This design was run with modified .lib files in place of the original ASAP7 PDK's. Gate delays, capacitances and power were changed (see the excerpt below), so these are not the results of the original ASAP7. The PDK's .lef, .gds and wire RC files are unchanged.

## config.mk

```make
export PLATFORM = asap7
export DESIGN_NAME = regfile_write_queue
export DESIGN_NICKNAME = d
export VERILOG_FILES = /design/src/rtl/regfile_write_queue.sv
export SDC_FILE = /design/constraint.sdc
export NUM_CORES = 1
export LEC_CHECK = 0
export ABC_AREA = 1
export ABC_CLOCK_PERIOD_IN_PS = 610
export BUFFER_PORTS_ARGS = -buffer_cell BUFx2_ASAP7_75t_R
export CAP_MARGIN = 25
export CORE_AREA = 1 1 17.3 17.5
export CORNER = TC
export DETAILED_ROUTE_END_ITERATION = 10
export DIE_AREA = 0 0 18.3 18.5
export PLACE_DENSITY = 0.75
export SYNTH_ARGS = -nofsm -noshare
export SYNTH_HDL_FRONTEND = slang
export SYNTH_SLANG_ARGS = --single-unit
export TC_NLDM_LIB_FILES = /design/modified/asap7sc7p5t_AO_RVT_TT_nldm_211120.lib /design/modified/asap7sc7p5t_INVBUF_RVT_TT_nldm_220122.lib /design/modified/asap7sc7p5t_OA_RVT_TT_nldm_211120.lib /design/modified/asap7sc7p5t_SIMPLE_RVT_TT_nldm_211120.lib /design/modified/asap7sc7p5t_SEQ_RVT_TT_nldm_220123.lib
```

## constraint.sdc

```tcl
# times in ps, capacitances in fF
create_clock -name clk -period 610 [get_ports clk]
set_clock_uncertainty 20 [all_clocks]
set_input_delay 30.5 -clock clk [delete_from_list [all_inputs] [get_ports clk]]
set_output_delay 30.5 -clock clk [all_outputs]
set_load 2 [all_outputs]
```

## src/rtl/regfile_write_queue.sv

```systemverilog
// Register write-back queue feeding the RegisterFile write port, with a per-register pending-write scoreboard.
// Optional macro WBQ_BYPASS_EN: an accept into an empty, draining queue loads the output stage directly.
module regfile_write_queue #(
    parameter int DEPTH = 4,
    parameter int CNT_W = 3
) (
    input  logic                     clk,
    input  logic                     rst,
    input  logic                     in_valid,
    output logic                     in_ready,
    input  logic [3:0]               in_dst,
    input  logic [15:0]              in_data,
    input  logic                     in_llb,
    input  logic                     in_lhb,
    input  logic                     drain_en,
    output logic [3:0]               DstReg,
    output logic                     WriteReg,
    output logic [15:0]              writedata,
    output logic                     LLB,
    output logic                     LHB,
    input  logic [3:0]               qry_reg1,
    input  logic [3:0]               qry_reg2,
    output logic                     qry_busy1,
    output logic                     qry_busy2,
    output logic [$clog2(DEPTH):0]   count
);

    localparam int PW = $clog2(DEPTH);
    localparam int CW = PW + 1;

    logic [3:0]       fifo_dst_q  [DEPTH];
    logic [15:0]      fifo_data_q [DEPTH];
    logic             fifo_llb_q  [DEPTH];
    logic             fifo_lhb_q  [DEPTH];

    logic [PW-1:0]    head_q, head_d;
    logic [PW-1:0]    tail_q, tail_d;
    logic [CW-1:0]    count_q, count_d;

    logic [3:0]       dst_q, dst_d;
    logic [15:0]      data_q, data_d;
    logic             llb_q, llb_d;
    logic             lhb_q, lhb_d;
    logic             wr_q, wr_d;

    logic [CNT_W-1:0] sb_q [16];
    logic [CNT_W-1:0] sb_d [16];

    logic             in_ready_s;
    logic             accept_s;
    logic             keep_s;
    logic             pop_s;
    logic             bypass_s;
    logic             push_s;
    logic             llb_in_s;

    assign in_ready_s = (count_q < CW'(DEPTH));
    assign accept_s   = in_valid && in_ready_s;
    // R0 is hardwired: such requests are acknowledged but never stored or tracked.
    assign keep_s     = accept_s && (in_dst != 4'd0);
    assign pop_s      = (count_q != {CW{1'b0}}) && drain_en;
`ifdef WBQ_BYPASS_EN
    assign bypass_s   = keep_s && drain_en && (count_q == {CW{1'b0}});
`else
    assign bypass_s   = 1'b0;
`endif
    assign push_s     = keep_s && !bypass_s;
    assign llb_in_s   = in_llb && !in_lhb;

    // Pointer, occupancy and output-stage next state.
    always_comb begin
        head_d  = head_q;
        tail_d  = tail_q;
        count_d = count_q;
        dst_d   = dst_q;
        data_d  = data_q;
        llb_d   = llb_q;
        lhb_d   = lhb_q;
        wr_d    = 1'b0;

        if (push_s) begin
            tail_d = tail_q + PW'(1'b1);
        end else begin
            tail_d = tail_q;
        end

        if (pop_s) begin
            head_d = head_q + PW'(1'b1);
            dst_d  = fifo_dst_q[head_q];
            data_d = fifo_data_q[head_q];
            llb_d  = fifo_llb_q[head_q];
            lhb_d  = fifo_lhb_q[head_q];
            wr_d   = 1'b1;
        end else if (bypass_s) begin
            dst_d  = in_dst;
            data_d = in_data;
            llb_d  = llb_in_s;
            lhb_d  = in_lhb;
            wr_d   = 1'b1;
        end else begin
            wr_d   = 1'b0;
        end

        case ({push_s, pop_s})
            2'b10:   count_d = count_q + CW'(1'b1);
            2'b01:   count_d = count_q - CW'(1'b1);
            default: count_d = count_q;
        endcase
    end

    // Scoreboard: +1 when a write is accepted, -1 when it commits; both together cancel.
    always_comb begin
        for (int i = 0; i < 16; i++) begin
            sb_d[i] = sb_q[i];
            case ({keep_s && (in_dst == 4'(i)), wr_q && (dst_q == 4'(i))})
                2'b10:   sb_d[i] = sb_q[i] + CNT_W'(1'b1);
                2'b01:   sb_d[i] = sb_q[i] - CNT_W'(1'b1);
                default: sb_d[i] = sb_q[i];
            endcase
        end
    end

    // Control, output-stage and scoreboard registers.
    always_ff @(posedge clk or posedge rst) begin
        if (rst) begin
            head_q  <= {PW{1'b0}};
            tail_q  <= {PW{1'b0}};
            count_q <= {CW{1'b0}};
            dst_q   <= 4'd0;
            data_q  <= 16'd0;
            llb_q   <= 1'b0;
            lhb_q   <= 1'b0;
            wr_q    <= 1'b0;
            for (int i = 0; i < 16; i++) begin
                sb_q[i] <= {CNT_W{1'b0}};
            end
        end else begin
            head_q  <= head_d;
            tail_q  <= tail_d;
            count_q <= count_d;
            dst_q   <= dst_d;
            data_q  <= data_d;
            llb_q   <= llb_d;
            lhb_q   <= lhb_d;
            wr_q    <= wr_d;
            for (int i = 0; i < 16; i++) begin
                sb_q[i] <= sb_d[i];
            end
        end
    end

    // FIFO storage, written at the tail on every stored accept.
    always_ff @(posedge clk or posedge rst) begin
        if (rst) begin
            for (int i = 0; i < DEPTH; i++) begin
                fifo_dst_q[i]  <= 4'd0;
                fifo_data_q[i] <= 16'd0;
                fifo_llb_q[i]  <= 1'b0;
                fifo_lhb_q[i]  <= 1'b0;
            end
        end else if (push_s) begin
            fifo_dst_q[tail_q]  <= in_dst;
            fifo_data_q[tail_q] <= in_data;
            fifo_llb_q[tail_q]  <= llb_in_s;
            fifo_lhb_q[tail_q]  <= in_lhb;
        end
    end

    assign in_ready  = in_ready_s;
    assign count     = count_q;
    assign DstReg    = dst_q;
    assign WriteReg  = wr_q;
    assign writedata = data_q;
    assign LLB       = llb_q;
    assign LHB       = lhb_q;
    assign qry_busy1 = (qry_reg1 != 4'd0) && (sb_q[qry_reg1] != {CNT_W{1'b0}});
    assign qry_busy2 = (qry_reg2 != 4'd0) && (sb_q[qry_reg2] != {CNT_W{1'b0}});

endmodule
```

## asap7_excerpts/config.mk

```make
# Excerpt of asap7/config.mk
# The design's config.mk overrides what is set with ?=.
export DONT_USE_CELLS          = *x1p*_ASAP7* *xp*_ASAP7*
export DONT_USE_CELLS          += SDF* ICG*
export MIN_ROUTING_LAYER       ?= M2
export MIN_CLK_ROUTING_LAYER   ?= M4
export MAX_ROUTING_LAYER       ?= M7
```

## asap7_excerpts/tech.lef

```lef
# Excerpt of asap7/lef/asap7_tech_1x_201209.lef
LAYER M1
  TYPE ROUTING ;
  DIRECTION VERTICAL ;
  PITCH 0.036 ;
  WIDTH 0.018 ;
END M1
LAYER M2
  TYPE ROUTING ;
  DIRECTION HORIZONTAL ;
  WIDTH 0.018 ;
  PITCH 0.045 0.036 ;
END M2
LAYER M3
  TYPE ROUTING ;
  DIRECTION VERTICAL ;
  PITCH 0.036 ;
  WIDTH 0.018 ;
END M3
LAYER M4
  TYPE ROUTING ;
  DIRECTION HORIZONTAL ;
  PITCH 0.048 ;
  WIDTH 0.024 ;
END M4
LAYER M5
  TYPE ROUTING ;
  DIRECTION VERTICAL ;
  PITCH 0.048 ;
  WIDTH 0.024 ;
END M5
LAYER M6
  TYPE ROUTING ;
  DIRECTION HORIZONTAL ;
  PITCH 0.064 ;
  WIDTH 0.032 ;
END M6
LAYER M7
  TYPE ROUTING ;
  DIRECTION VERTICAL ;
  PITCH 0.064 ;
  WIDTH 0.032 ;
  TYPE ROUTING ;
  DIRECTION VERTICAL ;
END M7
# Excerpt of asap7/lef/asap7sc7p5t_28_R_1x_220121a.lef
SITE asap7sc7p5t
  CLASS CORE ;
  SIZE 0.054 BY 0.270 ;
END asap7sc7p5t
```

## asap7_excerpts/setRC.tcl

```tcl
# Excerpt of asap7/setRC.tcl
# kohm/um and fF/um, for estimates until the routed wires are extracted.
set_layer_rc -layer M2 -resistance 4.62311E-02 -capacitance 1.84542E-01
set_layer_rc -layer M3 -resistance 3.63251E-02 -capacitance 1.53955E-01
set_layer_rc -layer M4 -resistance 2.03083E-02 -capacitance 1.89434E-01
set_layer_rc -layer M5 -resistance 1.93005E-02 -capacitance 1.71593E-01
set_layer_rc -layer M6 -resistance 1.18619E-02 -capacitance 1.76146E-01
set_layer_rc -layer M7 -resistance 1.25311E-02 -capacitance 1.47030E-01
set_wire_rc -signal -resistance 3.23151E-02 -capacitance 1.73323E-01
set_wire_rc -clock -resistance 5.13971E-02 -capacitance 1.44549E-01
```

## asap7_excerpts/modified/cells.lib

```liberty
/* modified .lib (not the original values) */
/* An excerpt, not the whole library; the values are the modified ones that the flow read. Cells:
   for some kinds of gate, the type with the most total area after synthesis of the first run. Some
   cells of the worst setup path after layout of the first run are included. Some of that path's
   arcs have their delay table, with only the index points near the path's slews and loads. Of an
   arc's conditions, only those that set its delay on the path are kept. The other tables are
   samples, cut to their first index points. All files have the units and conditions of the first.
   Other cells, attributes and tables are omitted. */
/* /design/modified/asap7sc7p5t_AO_RVT_TT_nldm_211120.lib (modified) */
library (asap7sc7p5t_AO_RVT_TT_nldm_211120) {
  delay_model : table_lookup;
  capacitive_load_unit (1,ff);
  leakage_power_unit : "1pW";
  time_unit : "1ps";
  voltage_unit : "1V";
  nom_voltage : 0.7;
  lu_table_template (delay_template_7x7_x1) {
    variable_1 : input_net_transition;
    variable_2 : total_output_net_capacitance;
  }
  power_lut_template (power_template_7x7_x1) {
    variable_1 : input_transition_time;
    variable_2 : total_output_net_capacitance;
  }
  cell (AO21x1_ASAP7_75t_R) {
    area : 0.08748;
    leakage_power () {
      value : 299.693;
    }
    pin (Y) {
      direction : output;
      function : "(A1 * A2) + (B)";
      max_capacitance : 46.08;
      internal_power () {
        related_pin : "B";
        when : "(!A1 * !A2)";
        rise_power (power_template_7x7_x1) {
          index_1 ("5, 10, 20");
          index_2 ("0.72, 1.44, 2.88");
          values ( \
            "0.128361, 0.13351, 0.137725", \
            "0.123078, 0.127936, 0.132306", \
            "0.117902, 0.121996, 0.127511" \
          );
        }
      }
    }
    pin (A1) {
      direction : input;
      capacitance : 0.561585;
      rise_capacitance : 0.561585;
      fall_capacitance : 0.552954;
    }
    pin (A2) {
      direction : input;
      capacitance : 0.57572;
      rise_capacitance : 0.57572;
      fall_capacitance : 0.575306;
    }
    pin (B) {
      direction : input;
      capacitance : 0.576444;
      rise_capacitance : 0.570155;
      fall_capacitance : 0.576444;
    }
  }
  cell (AO21x2_ASAP7_75t_R) {
    area : 0.10206;
    pin (Y) {
      direction : output;
      function : "(A1 * A2) + (B)";
      max_capacitance : 92.16;
      timing () {
        related_pin : "B";
        timing_sense : positive_unate;
        timing_type : combinational;
        when : "(!A1 * A2)";
        cell_rise (delay_template_7x7_x1) {
          index_1 ("10, 20");
          index_2 ("1.44, 2.88");
          values ( \
            "20.7624, 24.6827", \
            "24.6243, 28.5132" \
          );
        }
      }
    }
    pin (A1) {
      direction : input;
      capacitance : 0.561902;
      rise_capacitance : 0.561902;
      fall_capacitance : 0.554254;
    }
    pin (A2) {
      direction : input;
      capacitance : 0.577518;
      rise_capacitance : 0.577518;
      fall_capacitance : 0.577112;
    }
    pin (B) {
      direction : input;
      capacitance : 0.57817;
      rise_capacitance : 0.570858;
      fall_capacitance : 0.57817;
    }
  }
}
/* /design/modified/asap7sc7p5t_INVBUF_RVT_TT_nldm_220122.lib (modified) */
library (asap7sc7p5t_INVBUF_RVT_TT_nldm_211120) {
  lu_table_template (delay_template_7x7_x1) {
    variable_1 : input_net_transition;
    variable_2 : total_output_net_capacitance;
  }
  cell (BUFx12f_ASAP7_75t_R) {
    area : 0.26244;
    leakage_power () {
      value : 1006.81;
    }
    pin (Y) {
      direction : output;
      function : "A";
      max_capacitance : 368.64;
    }
    pin (A) {
      direction : input;
      capacitance : 2.20231;
      rise_capacitance : 2.20231;
      fall_capacitance : 2.20093;
    }
  }
  cell (BUFx2_ASAP7_75t_R) {
    area : 0.0729;
    pin (Y) {
      direction : output;
      function : "A";
      max_capacitance : 92.16;
      timing () {
        related_pin : "A";
        timing_sense : positive_unate;
        timing_type : combinational;
        cell_rise (delay_template_7x7_x1) {
          index_1 ("10, 20, 40");
          index_2 ("1.44, 2.88, 5.76");
          values ( \
            "16.855, 19.7787, 25.259", \
            "19.7649, 22.7083, 28.0662", \
            "24.5899, 27.6256, 33.0394" \
          );
        }
      }
    }
    pin (A) {
      direction : input;
      capacitance : 0.502222;
      rise_capacitance : 0.502222;
      fall_capacitance : 0.502176;
    }
  }
  cell (BUFx6f_ASAP7_75t_R) {
    area : 0.1458;
    pin (Y) {
      direction : output;
      function : "A";
      max_capacitance : 184.32;
      timing () {
        related_pin : "A";
        timing_sense : positive_unate;
        timing_type : combinational;
        cell_fall (delay_template_7x7_x1) {
          index_1 ("160, 320");
          index_2 ("11.52, 23.04");
          values ( \
            "48.1462, 54.5985", \
            "62.8064, 69.713" \
          );
        }
      }
    }
    pin (A) {
      direction : input;
      capacitance : 1.1307;
      rise_capacitance : 1.12959;
      fall_capacitance : 1.1307;
    }
  }
  cell (INVx1_ASAP7_75t_R) {
    area : 0.04374;
    leakage_power () {
      value : 69.0644;
    }
    pin (Y) {
      direction : output;
      function : "!A";
      max_capacitance : 46.08;
      timing () {
        related_pin : "A";
        timing_sense : negative_unate;
        timing_type : combinational;
        cell_rise (delay_template_7x7_x1) {
          index_1 ("5, 10, 20");
          index_2 ("0.72, 1.44");
          values ( \
            "6.35458, 9.05395", \
            "8.00341, 10.6866", \
            "10.6657, 14.0471" \
          );
        }
      }
    }
    pin (A) {
      direction : input;
      capacitance : 0.632327;
      rise_capacitance : 0.632327;
      fall_capacitance : 0.63204;
    }
  }
}
/* /design/modified/asap7sc7p5t_OA_RVT_TT_nldm_211120.lib (modified) */
library (asap7sc7p5t_OA_RVT_TT_nldm_211120) {
  lu_table_template (delay_template_7x7_x1) {
    variable_1 : input_net_transition;
    variable_2 : total_output_net_capacitance;
  }
  cell (OAI21x1_ASAP7_75t_R) {
    area : 0.11664;
    leakage_power () {
      value : 183.511;
    }
    pin (Y) {
      direction : output;
      function : "(!A1 * !A2) + (!B)";
      max_capacitance : 46.08;
      timing () {
        related_pin : "A1";
        timing_sense : negative_unate;
        timing_type : combinational;
        cell_rise (delay_template_7x7_x1) {
          index_1 ("5, 10");
          index_2 ("0.72, 1.44, 2.88");
          values ( \
            "10.6415, 13.5768, 19.4023", \
            "12.2041, 15.1688, 21.0311" \
          );
        }
      }
    }
    pin (A1) {
      direction : input;
      capacitance : 0.934416;
      rise_capacitance : 0.934416;
      fall_capacitance : 0.921522;
    }
    pin (A2) {
      direction : input;
      capacitance : 0.800097;
      rise_capacitance : 0.800097;
      fall_capacitance : 0.800034;
    }
    pin (B) {
      direction : input;
      capacitance : 1.05058;
      rise_capacitance : 1.04878;
      fall_capacitance : 1.05058;
    }
  }
}
/* /design/modified/asap7sc7p5t_SIMPLE_RVT_TT_nldm_211120.lib (modified) */
library (asap7sc7p5t_SIMPLE_RVT_TT_nldm_211120) {
  lu_table_template (delay_template_7x7_x1) {
    variable_1 : input_net_transition;
    variable_2 : total_output_net_capacitance;
  }
  power_lut_template (power_template_7x7_x1) {
    variable_1 : input_transition_time;
    variable_2 : total_output_net_capacitance;
  }
  cell (AND2x2_ASAP7_75t_R) {
    area : 0.08748;
    leakage_power () {
      value : 381.954;
    }
    pin (Y) {
      direction : output;
      function : "(A * B)";
      max_capacitance : 92.16;
    }
    pin (A) {
      direction : input;
      capacitance : 0.492993;
      rise_capacitance : 0.492993;
      fall_capacitance : 0.479505;
    }
    pin (B) {
      direction : input;
      capacitance : 0.536848;
      rise_capacitance : 0.536546;
      fall_capacitance : 0.536848;
    }
  }
  cell (AND3x1_ASAP7_75t_R) {
    area : 0.08748;
    pin (Y) {
      direction : output;
      function : "(A * B * C)";
      max_capacitance : 46.08;
      timing () {
        related_pin : "A";
        timing_sense : positive_unate;
        timing_type : combinational;
        cell_fall (delay_template_7x7_x1) {
          index_1 ("40, 80, 160");
          index_2 ("11.52, 23.04, 46.08");
          values ( \
            "64.9052, 105.561, 186.919", \
            "72.1437, 112.871, 194.295", \
            "81.6868, 122.494, 203.914" \
          );
        }
      }
    }
    pin (A) {
      direction : input;
      capacitance : 0.60155;
      rise_capacitance : 0.600884;
      fall_capacitance : 0.60155;
    }
    pin (B) {
      direction : input;
      capacitance : 0.564075;
      rise_capacitance : 0.564075;
      fall_capacitance : 0.551923;
    }
    pin (C) {
      direction : input;
      capacitance : 0.563336;
      rise_capacitance : 0.563336;
      fall_capacitance : 0.550063;
    }
  }
  cell (FAx1_ASAP7_75t_R) {
    area : 0.20412;
    leakage_power () {
      value : 360.721;
    }
    pin (CON) {
      direction : output;
      function : "(!A * !B) + (!A * !CI) + (!B * !CI)";
      max_capacitance : 46.08;
      timing () {
        related_pin : "A";
        timing_sense : negative_unate;
        timing_type : combinational;
        cell_rise (delay_template_7x7_x1) {
          index_1 ("5, 10, 20");
          index_2 ("0.72, 1.44, 2.88");
          values ( \
            "18.6521, 24.1236, 35.0069", \
            "20.2058, 25.7295, 36.5994", \
            "22.9859, 28.5027, 39.4159" \
          );
        }
      }
    }
    pin (SN) {
      direction : output;
      function : "(A * B * !CI) + (A * !B * CI) + (!A * B * CI) + (!A * !B * !CI)";
      max_capacitance : 46.08;
    }
    pin (A) {
      direction : input;
      capacitance : 1.58946;
      rise_capacitance : 1.58626;
      fall_capacitance : 1.58946;
    }
    pin (B) {
      direction : input;
      capacitance : 1.73714;
      rise_capacitance : 1.7364;
      fall_capacitance : 1.73714;
    }
    pin (CI) {
      direction : input;
      capacitance : 1.30018;
      rise_capacitance : 1.2983;
      fall_capacitance : 1.30018;
    }
  }
  cell (NAND2x1_ASAP7_75t_R) {
    area : 0.08748;
    leakage_power () {
      value : 122.256;
    }
    pin (Y) {
      direction : output;
      function : "(!A) + (!B)";
      max_capacitance : 46.08;
    }
    pin (A) {
      direction : input;
      capacitance : 1.11891;
      rise_capacitance : 1.11891;
      fall_capacitance : 1.07799;
    }
    pin (B) {
      direction : input;
      capacitance : 1.11907;
      rise_capacitance : 1.11739;
      fall_capacitance : 1.11907;
    }
  }
  cell (NAND2x2_ASAP7_75t_R) {
    area : 0.1458;
    pin (Y) {
      direction : output;
      function : "(!A) + (!B)";
      max_capacitance : 92.16;
      timing () {
        related_pin : "A";
        timing_sense : negative_unate;
        timing_type : combinational;
        cell_rise (delay_template_7x7_x1) {
          index_1 ("80, 160, 320");
          index_2 ("1.44, 2.88, 5.76");
          values ( \
            "39.0191, 46.8198, 59.1925", \
            "54.3001, 64.7046, 81.532", \
            "76.8531, 90.6549, 113.829" \
          );
        }
      }
    }
    pin (A) {
      direction : input;
      capacitance : 2.17192;
      rise_capacitance : 2.17192;
      fall_capacitance : 2.08772;
    }
    pin (B) {
      direction : input;
      capacitance : 2.30466;
      rise_capacitance : 2.3031;
      fall_capacitance : 2.30466;
    }
  }
  cell (NOR2x1_ASAP7_75t_R) {
    area : 0.08748;
    leakage_power () {
      value : 148.534;
    }
    pin (Y) {
      direction : output;
      function : "(!A * !B)";
      max_capacitance : 46.08;
      timing () {
        related_pin : "B";
        timing_sense : negative_unate;
        timing_type : combinational;
        cell_rise (delay_template_7x7_x1) {
          index_1 ("10, 20, 40");
          index_2 ("0.72, 1.44");
          values ( \
            "8.74211, 11.4565", \
            "11.0501, 14.2427", \
            "14.108, 18.3725" \
          );
        }
      }
      internal_power () {
        related_pin : "B";
        rise_power (power_template_7x7_x1) {
          index_1 ("5, 10");
          index_2 ("0.72, 1.44, 2.88");
          values ( \
            "0.312471, 0.318595, 0.322995", \
            "0.302565, 0.311987, 0.314601" \
          );
        }
      }
    }
    pin (A) {
      direction : input;
      capacitance : 0.821115;
      rise_capacitance : 0.790269;
      fall_capacitance : 0.821115;
    }
    pin (B) {
      direction : input;
      capacitance : 0.834088;
      rise_capacitance : 0.834088;
      fall_capacitance : 0.832062;
    }
  }
  cell (OR3x1_ASAP7_75t_R) {
    area : 0.08748;
    leakage_power () {
      value : 217.33;
    }
    pin (Y) {
      direction : output;
      function : "(A) + (B) + (C)";
      max_capacitance : 46.08;
      timing () {
        related_pin : "A";
        timing_sense : positive_unate;
        timing_type : combinational;
        cell_rise (delay_template_7x7_x1) {
          index_1 ("5, 10, 20");
          index_2 ("0.72, 1.44, 2.88");
          values ( \
            "10.5107, 12.9284, 17.5228", \
            "11.8345, 14.2476, 18.8492", \
            "14.1058, 16.5247, 21.1314" \
          );
        }
      }
    }
    pin (A) {
      direction : input;
      capacitance : 0.65066;
      rise_capacitance : 0.65066;
      fall_capacitance : 0.648353;
    }
    pin (B) {
      direction : input;
      capacitance : 0.608368;
      rise_capacitance : 0.595917;
      fall_capacitance : 0.608368;
    }
    pin (C) {
      direction : input;
      capacitance : 0.608683;
      rise_capacitance : 0.59507;
      fall_capacitance : 0.608683;
    }
  }
  cell (TIEHIx1_ASAP7_75t_R) {
    area : 0.04374;
    leakage_power () {
      value : 1.70106;
    }
    pin (H) {
      direction : output;
      function : "1";
    }
  }
  cell (XOR2x2_ASAP7_75t_R) {
    area : 0.16038;
    leakage_power () {
      value : 279.975;
    }
    pin (Y) {
      direction : output;
      function : "(A * !B) + (!A * B)";
      max_capacitance : 92.16;
      timing () {
        related_pin : "A";
        timing_sense : positive_unate;
        timing_type : combinational;
        when : "!B";
        cell_rise (delay_template_7x7_x1) {
          index_1 ("5, 10, 20");
          index_2 ("1.44, 2.88");
          values ( \
            "25.757, 30.1253", \
            "27.1058, 31.4711", \
            "29.6069, 33.9518" \
          );
        }
      }
    }
    pin (A) {
      direction : input;
      capacitance : 0.994504;
      rise_capacitance : 0.906279;
      fall_capacitance : 0.994504;
    }
    pin (B) {
      direction : input;
      capacitance : 1.04979;
      rise_capacitance : 1.04979;
      fall_capacitance : 1.04148;
    }
  }
}
/* /design/modified/asap7sc7p5t_SEQ_RVT_TT_nldm_220123.lib (modified) */
library (asap7sc7p5t_SEQ_RVT_TT_nldm_220123) {
  lu_table_template (delay_template_7x7) {
    variable_1 : input_net_transition;
    variable_2 : total_output_net_capacitance;
  }
  power_lut_template (passive_power_template_7x1) {
    variable_1 : input_transition_time;
  }
  cell (DFFASRHQNx1_ASAP7_75t_R) {
    area : 0.37908;
    leakage_power () {
      value : 481.887;
    }
    pin (QN) {
      direction : output;
      function : "IQN";
      max_capacitance : 46.08;
      timing () {
        related_pin : "CLK";
        timing_sense : non_unate;
        timing_type : rising_edge;
        cell_fall (delay_template_7x7) {
          index_1 ("5, 10, 20");
          index_2 ("2.88, 5.76, 11.52, 23.04");
          values ( \
            "91.4139, 109.678, 139.074, 191.81", \
            "93.7657, 112.029, 141.432, 194.163", \
            "98.3364, 116.603, 146.008, 198.741" \
          );
        }
      }
    }
    pin (CLK) {
      direction : input;
      capacitance : 0.490673;
      rise_capacitance : 0.490673;
      fall_capacitance : 0.488762;
      internal_power () {
        when : "(!D * !RESETN * !SETN * !QN)";
        rise_power (passive_power_template_7x1) {
          index_1 ("5, 10");
          values ( \
            "0.221622, 0.21921" \
          );
        }
      }
    }
    pin (D) {
      direction : input;
      capacitance : 0.59538;
      rise_capacitance : 0.59538;
      fall_capacitance : 0.59228;
    }
    pin (RESETN) {
      direction : input;
      capacitance : 0.784177;
      rise_capacitance : 0.784177;
      fall_capacitance : 0.781563;
    }
    pin (SETN) {
      direction : input;
      capacitance : 1.14422;
      rise_capacitance : 1.14187;
      fall_capacitance : 1.14422;
    }
    ff (IQN,IQNN) {
      clear : "!SETN";
      clocked_on : "CLK";
      next_state : "!D";
      preset : "!RESETN";
    }
  }
}
```

The following results are with the modified .lib, not the original.
## Yosys cells after proc, flatten, opt, wreduce, memory -nomap -nowiden

Cells that the tools add are included.

- Add/subtract/negate cells: 36
- $lt $le $gt $ge: 6
- Eq/ne operators: 64
- Multiplexer cells: 50
- Bitwise logic cells: 4
- Reduce and logical (&&, ||, !) cells: 65

Operators by type and width:

| cell | count |
|---|---|
| case mux 3 bit (2 select lines) | 17 |
| bitwise mux 64 bit | 1 |
| equality test 4 bit (second input constant) | 16 |
| 2-to-1 mux 16 bit | 4 |
| adder 3 x 1 -> 3 bit (second input constant) | 17 |
| subtractor 3 x 1 -> 3 bit (second input constant) | 17 |
| logical AND 1 bit | 39 |
| equality test 2 x 1 -> 1 bit (second input constant) | 17 |
| equality test 2 bit (second input constant) | 17 |
| nonzero test 2 bit | 17 |
| binary-select mux 16 bit (select 2 bit) | 1 |
| demux 16 bit (select 2 bit) | 1 |
| equality test 4 x 3 -> 1 bit (second input constant) | 8 |
| binary-select mux 3 bit (select 4 bit) | 2 |
| bitwise mux 16 bit | 1 |
| equality test 4 x 2 -> 1 bit (second input constant) | 4 |
| 2-to-1 mux 4 bit | 4 |
| 2-to-1 mux 3 bit | 4 |
| nonzero test 4 bit | 3 |
| >= comparator 5 bit (second input constant) | 2 |
| NOT 4 -> 5 bit | 2 |
| nonzero test 3 bit | 3 |
| binary-select mux 4 bit (select 2 bit) | 1 |
| bitwise mux 4 bit | 2 |
| 12 further kinds | 25 |

- Bits in registers: 166
- Input port bits: 34
- Output and inout port bits: 29
- Word-level logic and storage cells: 265

## Depth between registers and ports, before layout

Gate-level depths: netlist of the first run.

- Word-level depth: 6
- Gate-level depth with buffers: 13
- Depth with buffers taken out: 13

## Least setup slack after synthesis of the first run

Ideal clock, no wire load.

- Path kind: reg-to-reg
- Start: register count_q[2] (netlist: count[2])
- End: register sb_q[2] (netlist name)
- Library setup time: 26.7 ps
- Arrival: 336.7 ps
- Data required time: 563.3 ps
- Slack: 226.6 ps
- Cell stages (with the launch flop): 12
- Buffers on the path: 0
- Clock period less this slack: 383.4 ps
- Cells stage by stage: DFFASRHQNx1 INVx4 NOR2x2 NAND2x2 NOR2x1 NOR2x1 INVx1 FAx1 INVx1 AOI21x1 NOR3x1 NOR2x1

- Cells in the longest elaborated chain, start to end: 6
- Elaborated cells between the ends (all ways): 8
- Those cells by class: order compare: 1; eq/ne: 2; mux: 1; reduce/logical: 4

Ends and longest elaborated chain:

| what | line | source |
|---|---|---|
| start: declaration | 38 | `logic [CW-1:0] count_q, count_d;` |
| start signal: assignment | 128 | `count_q <= {CW{1'b0}};` |
| start signal: assignment | 140 | `count_q <= count_d;` |
| < comparator 3 bit * | 57 | `assign in_ready_s = (count_q < CW'(DEPTH));` |
| logical AND 1 bit * | 58 | `assign accept_s = in_valid && in_ready_s;` |
| logical AND 1 bit * | 60 | `assign keep_s = accept_s && (in_dst != 4'd0);` |
| logical AND 1 bit * | 115 | `case ({keep_s && (in_dst == 4'(i)), wr_q && (dst_q == 4'(i))})` |
| equality test 2 x 1 -> 1 bit / equality test 2 bit (equally long branches) | 115 |  |
| case mux 3 bit (2 select lines) / nonzero test 2 bit (equally long branches) | n/a |  |
| end signal: indexed assignment | 135 | `sb_q[i] <= {CNT_W{1'b0}};` |
| end signal: indexed assignment | 147 | `sb_q[i] <= sb_d[i];` |
| end: declaration | 46 | `logic [CNT_W-1:0] sb_q [16];` |

Every way passes the cells marked *; elsewhere a longest branch is shown, timed or not.
A chain may end at the register's enable or synchronous reset.

## Worst setup path in the final report of the first run

- Start: register count_q[2] (netlist: count[2])
- End: register fifo_data_q[38] (netlist name)

- Cells in the longest elaborated chain, start to end: 3

Ends and longest elaborated chain:

| what | line | source |
|---|---|---|
| < comparator 3 bit | 57 |  |
| logical AND 1 bit | 58 |  |
| logical AND 1 bit | 60 |  |
| end signal: indexed assignment | 163 | `fifo_data_q[tail_q] <= in_data;` |
| end: declaration | 32 | `logic [15:0] fifo_data_q [DEPTH];` |

No other way between the ends.

## Cells and area after synthesis of the first run, for the excerpt's cell types

Instances and area:

| cell | count | total area (µm²) |
|---|---|---|
| DFFASRHQNx1 | 163 | 61.790 |
| NOR2x1 | 268 | 23.445 |
| AO21x1 | 96 | 8.398 |
| AO21x2 | 59 | 6.022 |
| INVx1 | 131 | 5.730 |
| OAI21x1 | 37 | 4.316 |
| XOR2x2 | 21 | 3.368 |
| NAND2x1 | 31 | 2.712 |
| AND2x2 | 30 | 2.624 |
| FAx1 | 11 | 2.245 |
| AND3x1 | 21 | 1.837 |
| BUFx12f | 7 | 1.837 |
| BUFx2 | 20 | 1.458 |
| OR3x1 | 13 | 1.137 |
| BUFx6f | 7 | 1.021 |
| NAND2x2 | 4 | 0.583 |
| TIEHIx1 | 1 | 0.044 |
| other types (16) | 122 | 15.644 |
| all cells | 1042 | 144.211 |

## Slew, load and delay along the final worst setup path of the first run

Extracted parasitics: loads include the wires, and delays are computed at the effective capacitance, not at the whole load.

- Path kind: reg-to-reg
- Launch clock arrival: 72.3 ps

Arcs:

| cell | timing arc | edge in and out | input wire delay (ps) | input transition (ps) | fanout | load (fF) | arc delay (ps) | arrival at the output (ps) |
|---|---|---|---|---|---|---|---|---|
| DFFASRHQNx1 | CLK to QN | rise to fall | 0.0 | 16.1 | 4 | 6.20 | 116.9 | 189.3 |
| NAND2x2 | A to Y | fall to rise | 0.3 | 82.4 | 6 | 5.54 | 58.8 | 248.4 |
| NOR2x2 | A to Y | rise to fall | 0.2 | 64.1 | 10 | 9.07 | 36.1 | 284.7 |
| AND3x1 | A to Y | fall to fall | 1.2 | 43.7 | 22 | 19.95 | 92.8 | 378.7 |
| BUFx6f | A to Y | fall to fall | 3.9 | 162.2 | 24 | 20.23 | 51.2 | 433.9 |
| NOR2x1 | B to Y | fall to rise | 5.8 | 35.9 | 1 | 0.67 | 13.2 | 452.9 |
| AO21x2 | B to Y | rise to rise | 0.1 | 15.5 | 1 | 0.53 | 20.4 | 473.4 |
| BUFx2 | A to Y | rise to rise | 0.0 | 10.6 | 1 | 0.71 | 15.5 | 488.9 |

- Arrival: 489.0 ps
- Data required time: 642.9 ps
- Slack: 153.9 ps

The following results are with the modified .lib, not the original.
==> metrics.md, run 1 <==
| Metric | Value |
|---|---|
| Largest net degree at the start of global routing | `69` |
| Worst Setup Slack, final | `153.9 ps` |
| Post-synthesis register bit count | `around 160` |
| Multi-input gate area | `just over 70 µm²` |
| Worst-path clk slew | `~17 ps` |
| Gr usage total | `a little under a tenth` |
| Port Buffers | `between 60 and 70` |
| Mapped Cells | `approximately 1,000` |
| DP HPWL | `~1700 µm` |
| Core area | `roughly 260 µm²` |
| Initial core utilization | `approximately 55%` |
| Worst skew pair latency | `76 ps` |
| Root Driver | `BUFx4` |
| # IOs | `63` |
| Critical path cell sequence | `NAND2x2 > NOR2x2 > AND3x1 > BUFx6f > NOR2x1 > AO21x2 > BUFx2` |
| Power Density | `11,600 nW/µm²` |
| Chip width | `18.30 µm` |
| Grt ovf | `0` |
| Run status | `finished clean` |
| DRC | `0` |
| Reg-to-reg setup timing slack | `154 ps` |
| DR WL/cell | `about 1.7 µm` |
| Post-Place Setup Slack | `172.9 ps` |
| Period minus WS final | `around 460 ps` |
| Htree depth | `4` |
| Fin. Hold Viols | `0` |
| ANT cells | `0` |
| Clock sinks | `roughly 160` |
| Yosys warns | `1` |
| Global-route wire length before repair | `4195 µm` |
| VDD IR max | `4.397 mV` |
| Antenna viol nets, final | `0` |
| Placed insts | `around 1,400` |
| Crit path DAT | `between 400 and 500 ps` |
| Num CTS Buffers | `17` |
| Vias | `9,322` |
| Hold_buf cts | `90` |
| Max Freq | `approximately 2.2 GHz` |
| Area Growth Syn to Fin | `16.84%` |
| Row count | `60` |
| Crit start category | `flip-flop` |
| Initial drt markers | `~190` |
| Final Power | `1.954 mW` |
| LEAKAGE | `roughly 180 nW` |
| Fin crit share | `between 70% and 80%` |
| Ys async rst share | `100.0%` |
| Post-Syn Area | `about 140 µm²` |
| Slew @ Worst Pin | `approximately 210 ps` |
| Data required time of the critical path | `approximately 640 ps` |
| Worst Path Max Fanout | `24` |
| Aggregate routed wire length | `2492 µm` |
| Max-Cap Viols | `0` |
| Final setup viols | `0` |
| Reg-to-Reg End | `fifo_data_q[38]` |
| Number of post-CTS setup repair buffers | `0` |
| RSZ-0062 raised after global routing | `false` |
| Pins Over Slew Limit | `0` |
| Yosys cell types | `33` |
| Die height | `between 15 and 20 µm` |
| Share of cells above drive strength 1 | `25.85%` |
| FF-to-FF path depth | `7` |
| Post-Layout Cell Count | `approximately 1,500` |
| CTS tree | `done` |
| Tightest Hold Check Type | `in -> async` |
| Rel. slew slack | `35.41%` |
| R2r startpoint | `count[2]` |
| GPL Wtd Cong | `between 0.5 and 0.6` |
| CP max-delay cell | `DFFASRHQNx1` |
| Layout Nets | `1,386` |
| DIE AREA | `roughly 340 µm²` |
| Fin Setup TNS | `0 ps` |
| Register area | `approximately 60 µm²` |
| CTS max path bufs | `2` |
| CP Launch Point | `count[2]` |
| Worst Setup End Kind | `flip-flop` |
| Vias in the first global route | `8,985` |
| Main synth FF type | `DFFASRHQNx1` |
| Number of fill cells in the layout | `between 1,000 and 1,500` |
| Resized Gates After CTS | `0` |
| First-pass DRT Iterations | `4` |
| Kind of critical path | `reg -> reg` |
| Seq/Total Area, Yosys | `a little over two fifths` |
| Via density | `around 6.3` |
| Critical Path Max Stage Delay | `between 100 and 150 ps` |
| Syn_area_per_cell | `0.1384 µm²` |
state kept, by name (all words and copies together) (netlist names):
signal and flops:
DstReg 4, LHB 1, LLB 1, WriteReg 1
count 3, fifo_data_q 64, fifo_dst_q 16, fifo_lhb_q 4
fifo_llb_q 4, head_q 2, sb_q 45, tail_q 2
writedata 16
cell usage in the layout, fill, tap and decap left out, types with 5 or more instances in the layout:
| cell type | count |
|---|---|
| AND2x2 | 30 |
| AND3x1 | 21 |
| AO21x1 | 96 |
| AO21x2 | 59 |
| AOI21x1 | 19 |
| AOI22x1 | 11 |
| BUFx10 | 16 |
| BUFx2 | 152 |
| BUFx3 | 8 |
| CKINVDCx8 | 7 |
| DFFASRHQNx1 | 163 |
| FAx1 | 11 |
| INVx1 | 129 |
| INVx2 | 6 |
| INVx5 | 5 |
| NAND2x1 | 31 |
| NOR2x1 | 268 |
| NOR2x2 | 8 |
| NOR3x1 | 38 |
| OA21x2 | 20 |
| OAI21x1 | 37 |
| OR3x1 | 13 |
| TIEHIx1 | 163 |
| XOR2x2 | 21 |
metrics by stage:
| stage | instance area (µm²) | util [%] | hold WS, ps |
|---|---|---|---|
| after CTS | 168.5 | 63.99 | 0.5721 |
| after global placement | 155.2 | 58.93 | 39.04 |
| after detailed placement | 155.2 | 58.93 | 39.46 |
| after floorplan | 151.3 | - | 14.54 |
| final | 168.5 | 63.99 | 1.044 |
| after global routing | 168.5 | 63.99 | 0.5233 |
worst max-delay path by stage:
| stage | to | slack (ps) | depth (start not counted) |
|---|---|---|---|
| 3_3_place_gp | fifo_data_q[45] | 178 | 6 |
| 5_1_grt | fifo_data_q[38] | 142 | 7 |
| 2_1_floorplan | DstReg[0] | 140 | 1 |
| 6_report | fifo_data_q[38] | 154 | 7 |
| 3_5_place_dp | fifo_data_q[45] | 173 | 6 |
| 4_1_cts | fifo_data_q[38] | 156 | 7 |
power by group:
group,total (mW),switching (mW),internal (mW)
combinational,1.02,0.457,0.561
sequential,0.588,0.130,0.457
clock,0.348,0.154,0.194
cells in the mapped netlist (3+ instances only):
| library cell | count | area share [%] |
|---|---|---|
| NOR2x1 | 268 | 16 |
| DFFASRHQNx1 | 163 | 43 |
| INVx1 | 131 | 4.0 |
| AO21x1 | 96 | 5.8 |
| AO21x2 | 59 | 4.2 |
| NOR3x1 | 38 | 4.2 |
| OAI21x1 | 37 | 3.0 |
| NAND2x1 | 31 | 1.9 |
| AND2x2 | 30 | 1.8 |
| AND3x1 | 21 | 1.3 |
| XOR2x2 | 21 | 2.3 |
| BUFx2 | 20 | 1.0 |
| OA21x2 | 20 | 1.4 |
| AOI21x1 | 19 | 1.5 |
| OR3x1 | 13 | 0.79 |
| AOI22x1 | 11 | 1.1 |
| FAx1 | 11 | 1.6 |
| BUFx3 | 10 | 0.61 |
| NOR2x2 | 8 | 0.81 |
| BUFx12f | 7 | 1.3 |
| BUFx6f | 7 | 0.71 |
| INVx2 | 5 | 0.20 |
| NAND2x2 | 4 | 0.40 |
| OR2x2 | 3 | 0.18 |
metal layers:
layer | vias up | global-route usage, % | routed length (µm) | share of wire [%]
M3 | 433 | 20.00 | 1302 | 52
M5 | 0 | 1.644 | 43 | 1.7
M6 | 0 | 0 | 0 | 0
M7 | - | 0 | 0 | 0
M4 | 48 | 1.916 | 203 | 8.1
M2 | 5148 | 21.34 | 943 | 38
M1 | 3693 | - | - | -
final cells by class:
type	count	area share, %
clock buffer	18	2.068
clock inverter	14	1.947
inverter	138	3.703
multi-input combinational	696	42.14
sequential	163	36.67
tap	120	2.077
tie	163	4.231
timing repair buffer	162	7.164
critical path: cells and delay by family, from the launching register on:
family | cells | cell delay, ps
AO/OA/AOI/OAI | 1 | 20
buffers and inverters | 2 | 67
flip-flops | 1 | 117
AND/OR/NAND/NOR | 4 | 201
cells by family after synthesis:
kind of cell             Yosys count  share of synthesized area (%)
AO/OA/AOI/OAI                    243                          17.16
AND/OR/NAND/NOR                  418                          27.83
adder cells (fa/ha/maj)           11                          1.557
buffers and inverters            182                          7.886
flip-flops                       163                          42.85
other                              1                        0.03033
XOR/XNOR                          24                          2.689
Note: power is estimated with default switching activity, not from simulation.
==> run 2: changes to the inputs <==
- ABC_CLOCK_PERIOD_IN_PS: 610 -> 397
- PLACE_DENSITY: 0.75 -> 0.77
- clock period: 610 -> 397 ps (I/O delays scaled with it)
The following results are with the modified .lib, not the original.
==> run 2 against run 1 <==
Effect of this change:
- non-clock buffer count is 36 higher
- flip-flop and latch count unchanged
- power up 54%
- clock power is 49% higher
- critical path depth increased by 1
- cell count increased by 2.4%
- design area increased by 1.7%
- global-route usage is 0.072 points lower
- clock-buffer cell count unchanged
- largest cell class unchanged
==> metrics.md, run 2 (synthesized netlist as in run 1, its figures left out) <==
| Metric | Value |
|---|---|
| Fin crit share | `~95%` |
| DP Area | `156.3 µm² (was 155.2 µm²)` |
| Worst Setup End Kind | `primary output (was flip-flop)` |
| Gr usage total | `9.156% (was 9.228%)` |
| Fin. Hold Viols | `0 (unchanged)` |
| Clock sinks | `163 (unchanged)` |
| Post-Place Setup Slack | `31.12 ps (was 172.9 ps)` |
| Pins Over Slew Limit | `0 (unchanged)` |
| Die height | `18.50 µm (unchanged)` |
| Fin Setup TNS | `0 ps (unchanged)` |
| Initial drt markers | `146 (was 191)` |
| Share of cells above drive strength 1 | `27.77% (was 25.85%)` |
| Core area | `263.3 µm² (unchanged)` |
| Final Power | `3.017 mW (was 1.954 mW)` |
| DIE AREA | `338.6 µm² (unchanged)` |
| # IOs | `63 (unchanged)` |
| Regs by FF count | `fifo_data_q x64, sb_q x45 (unchanged)` |
| DP HPWL | `1743 µm (was 1718 µm)` |
| Area Growth Syn to Fin | `18.79% (was 16.84%)` |
| Power Density | `17,610 nW/µm² (was 11,600 nW/µm²)` |
| Vias | `9,608 (was 9,322)` |
| Data required time of the critical path | `357 ps (was 643 ps)` |
| DRC | `0 (unchanged)` |
| Rel. slew slack | `49.81% (was 35.41%)` |
| CTS max path bufs | `2 (unchanged)` |
| Port Buffers | `62 (unchanged)` |
| Crit path DAT | `339 ps (was 489 ps)` |
| Reg-to-reg setup timing slack | `21 ps (was 154 ps)` |
| Run status | `finished clean (unchanged)` |
| DR WL/cell | `1.648 µm (was 1.691 µm)` |
| Chip width | `18.30 µm (unchanged)` |
| Final core area utilization | `65.06% (was 63.99%)` |
| Commonest non-fill, non-tap cell in the layout | `NOR2x1 (unchanged)` |
| First-pass DRT Iterations | `4 (unchanged)` |
| Max FFs per register | `64 (unchanged)` |
| Period minus WS final | `about 380 ps` |
| GPL Wtd Cong | `0.5473 (was 0.5530)` |
| Global-route wire length before repair | `4167 µm (was 4195 µm)` |
| Max Freq | `between 2 and 3 GHz` |
| Initial core utilization | `54.77% (unchanged)` |
| Tightest Hold Check Type | `in -> reg (was in -> async)` |
| VDD IR max | `6.378 mV (was 4.397 mV)` |
| Via density | `6.363 (was 6.324)` |
| R2r startpoint | `DstReg[2] (was count[2])` |
| Final setup viols | `0 (unchanged)` |
| Antenna viol nets, final | `0 (unchanged)` |
| Worst-path clk slew | `17 ps (about the same)` |
| Biggest register | `fifo_data_q (unchanged)` |
| Num CTS Buffers | `17 (unchanged)` |
| LEAKAGE | `183.8 nW (was 179.9 nW)` |
| Htree depth | `4 (unchanged)` |
| Root Driver | `BUFx4 (unchanged)` |
| CP Launch Point | `sb_q[30] (was count[2])` |
| Max-Cap Viols | `0 (unchanged)` |
| Kind of critical path | `reg -> out (was reg -> reg)` |
| Aggregate routed wire length | `2489 µm (was 2492 µm)` |
| Worst skew pair latency | `76 ps (about the same)` |
| Commonest cells after routing, fill and taps aside | `NOR2x1, BUFx2, DFFASRHQNx1, TIEHIx1, INVx1 (was NOR2x1, DFFASRHQNx1, TIEHIx1, BUFx2, INVx1)` |
| Grt ovf | `0 (unchanged)` |
| Vias in the first global route | `9,117 (was 8,985)` |
| Worst Path Max Fanout | `4 (was 24)` |
| Layout Nets | `1,422 (was 1,386)` |
| CTS tree | `done (unchanged)` |
| Worst Setup Slack, final | `18.18 ps (was 153.9 ps)` |
| Worst hold slack | `4.674 ps (was 1.044 ps)` |
| Worst hold start | `in_dst[2]` |
| Slew @ Worst Pin | `160.6 ps (was 206.7 ps)` |
| Row count | `60 (unchanged)` |
| Post-route cell area | `171.3 µm² (was 168.5 µm²)` |
| RSZ-0062 raised after global routing | `false (unchanged)` |
| Post-Layout Cell Count | `1,510 (was 1,474)` |
| ANT cells | `0 (unchanged)` |
| Placed insts | `1,362 (was 1,352)` |
| Crit start category | `flip-flop (unchanged)` |
| Largest net degree at the start of global routing | `70 (was 69)` |
-- run 2: repair_timing --
item                      CTS  global route
hold buffers              115             1
hold endpoints to repair  182             1
setup buffers               0             0
-- run 2: layout make-up --
type | instances | area (µm²)
Multi-Input combinational cell | 696 | 71.00
Sequential cell | 163 | 61.79
Clock inverter | 14 | 3.033
Timing Repair Buffer | 198 | 15.18
Fill cell | 1310 | 92.00
Tie cell | 163 | 7.130
Inverter | 138 | 6.240
Clock buffer | 18 | 3.441
Tap cell | 120 | 3.499
-- run 2: path summary, 6_finish.rpt --
path | end | cells past startpoint
min in group asynchronous | writedata[3] | 8
max in group asynchronous | writedata[10] | 8
max | qry_busy2 | 8
min | fifo_dst_q[6] | 5
min reg2reg | sb_q[22] | 1
max reg2reg | sb_q[5] | 12
-- run 2: routing by layer --
layer / up-vias / GRT usage, % / routed length [µm]
M1: 3764 / - / -
M2: 5316 / 20.60 / 896
M3: 477 / 19.93 / 1330
M4: 49 / 2.407 / 223
M5: 2 / 1.644 / 38
M6: 0 / 0 / 0
M7: - / 0 / 0
-- run 2: critical path, stage by stage, from the launching register on --
cell         delay (ps)
DFFASRHQNx1         101
NAND2x1              63
NOR2x1               19
OAI21x1              16
NOR2x1               11
INVx1                 9
OAI21x1              10
OAI22x1              14
BUFx2                21
-- run 2: where the power goes --
part / total, mW / switching, mW / internal (mW)
Combinational: 1.60 / 0.714 / 0.889
Clock: 0.517 / 0.227 / 0.290
Sequential: 0.897 / 0.193 / 0.703
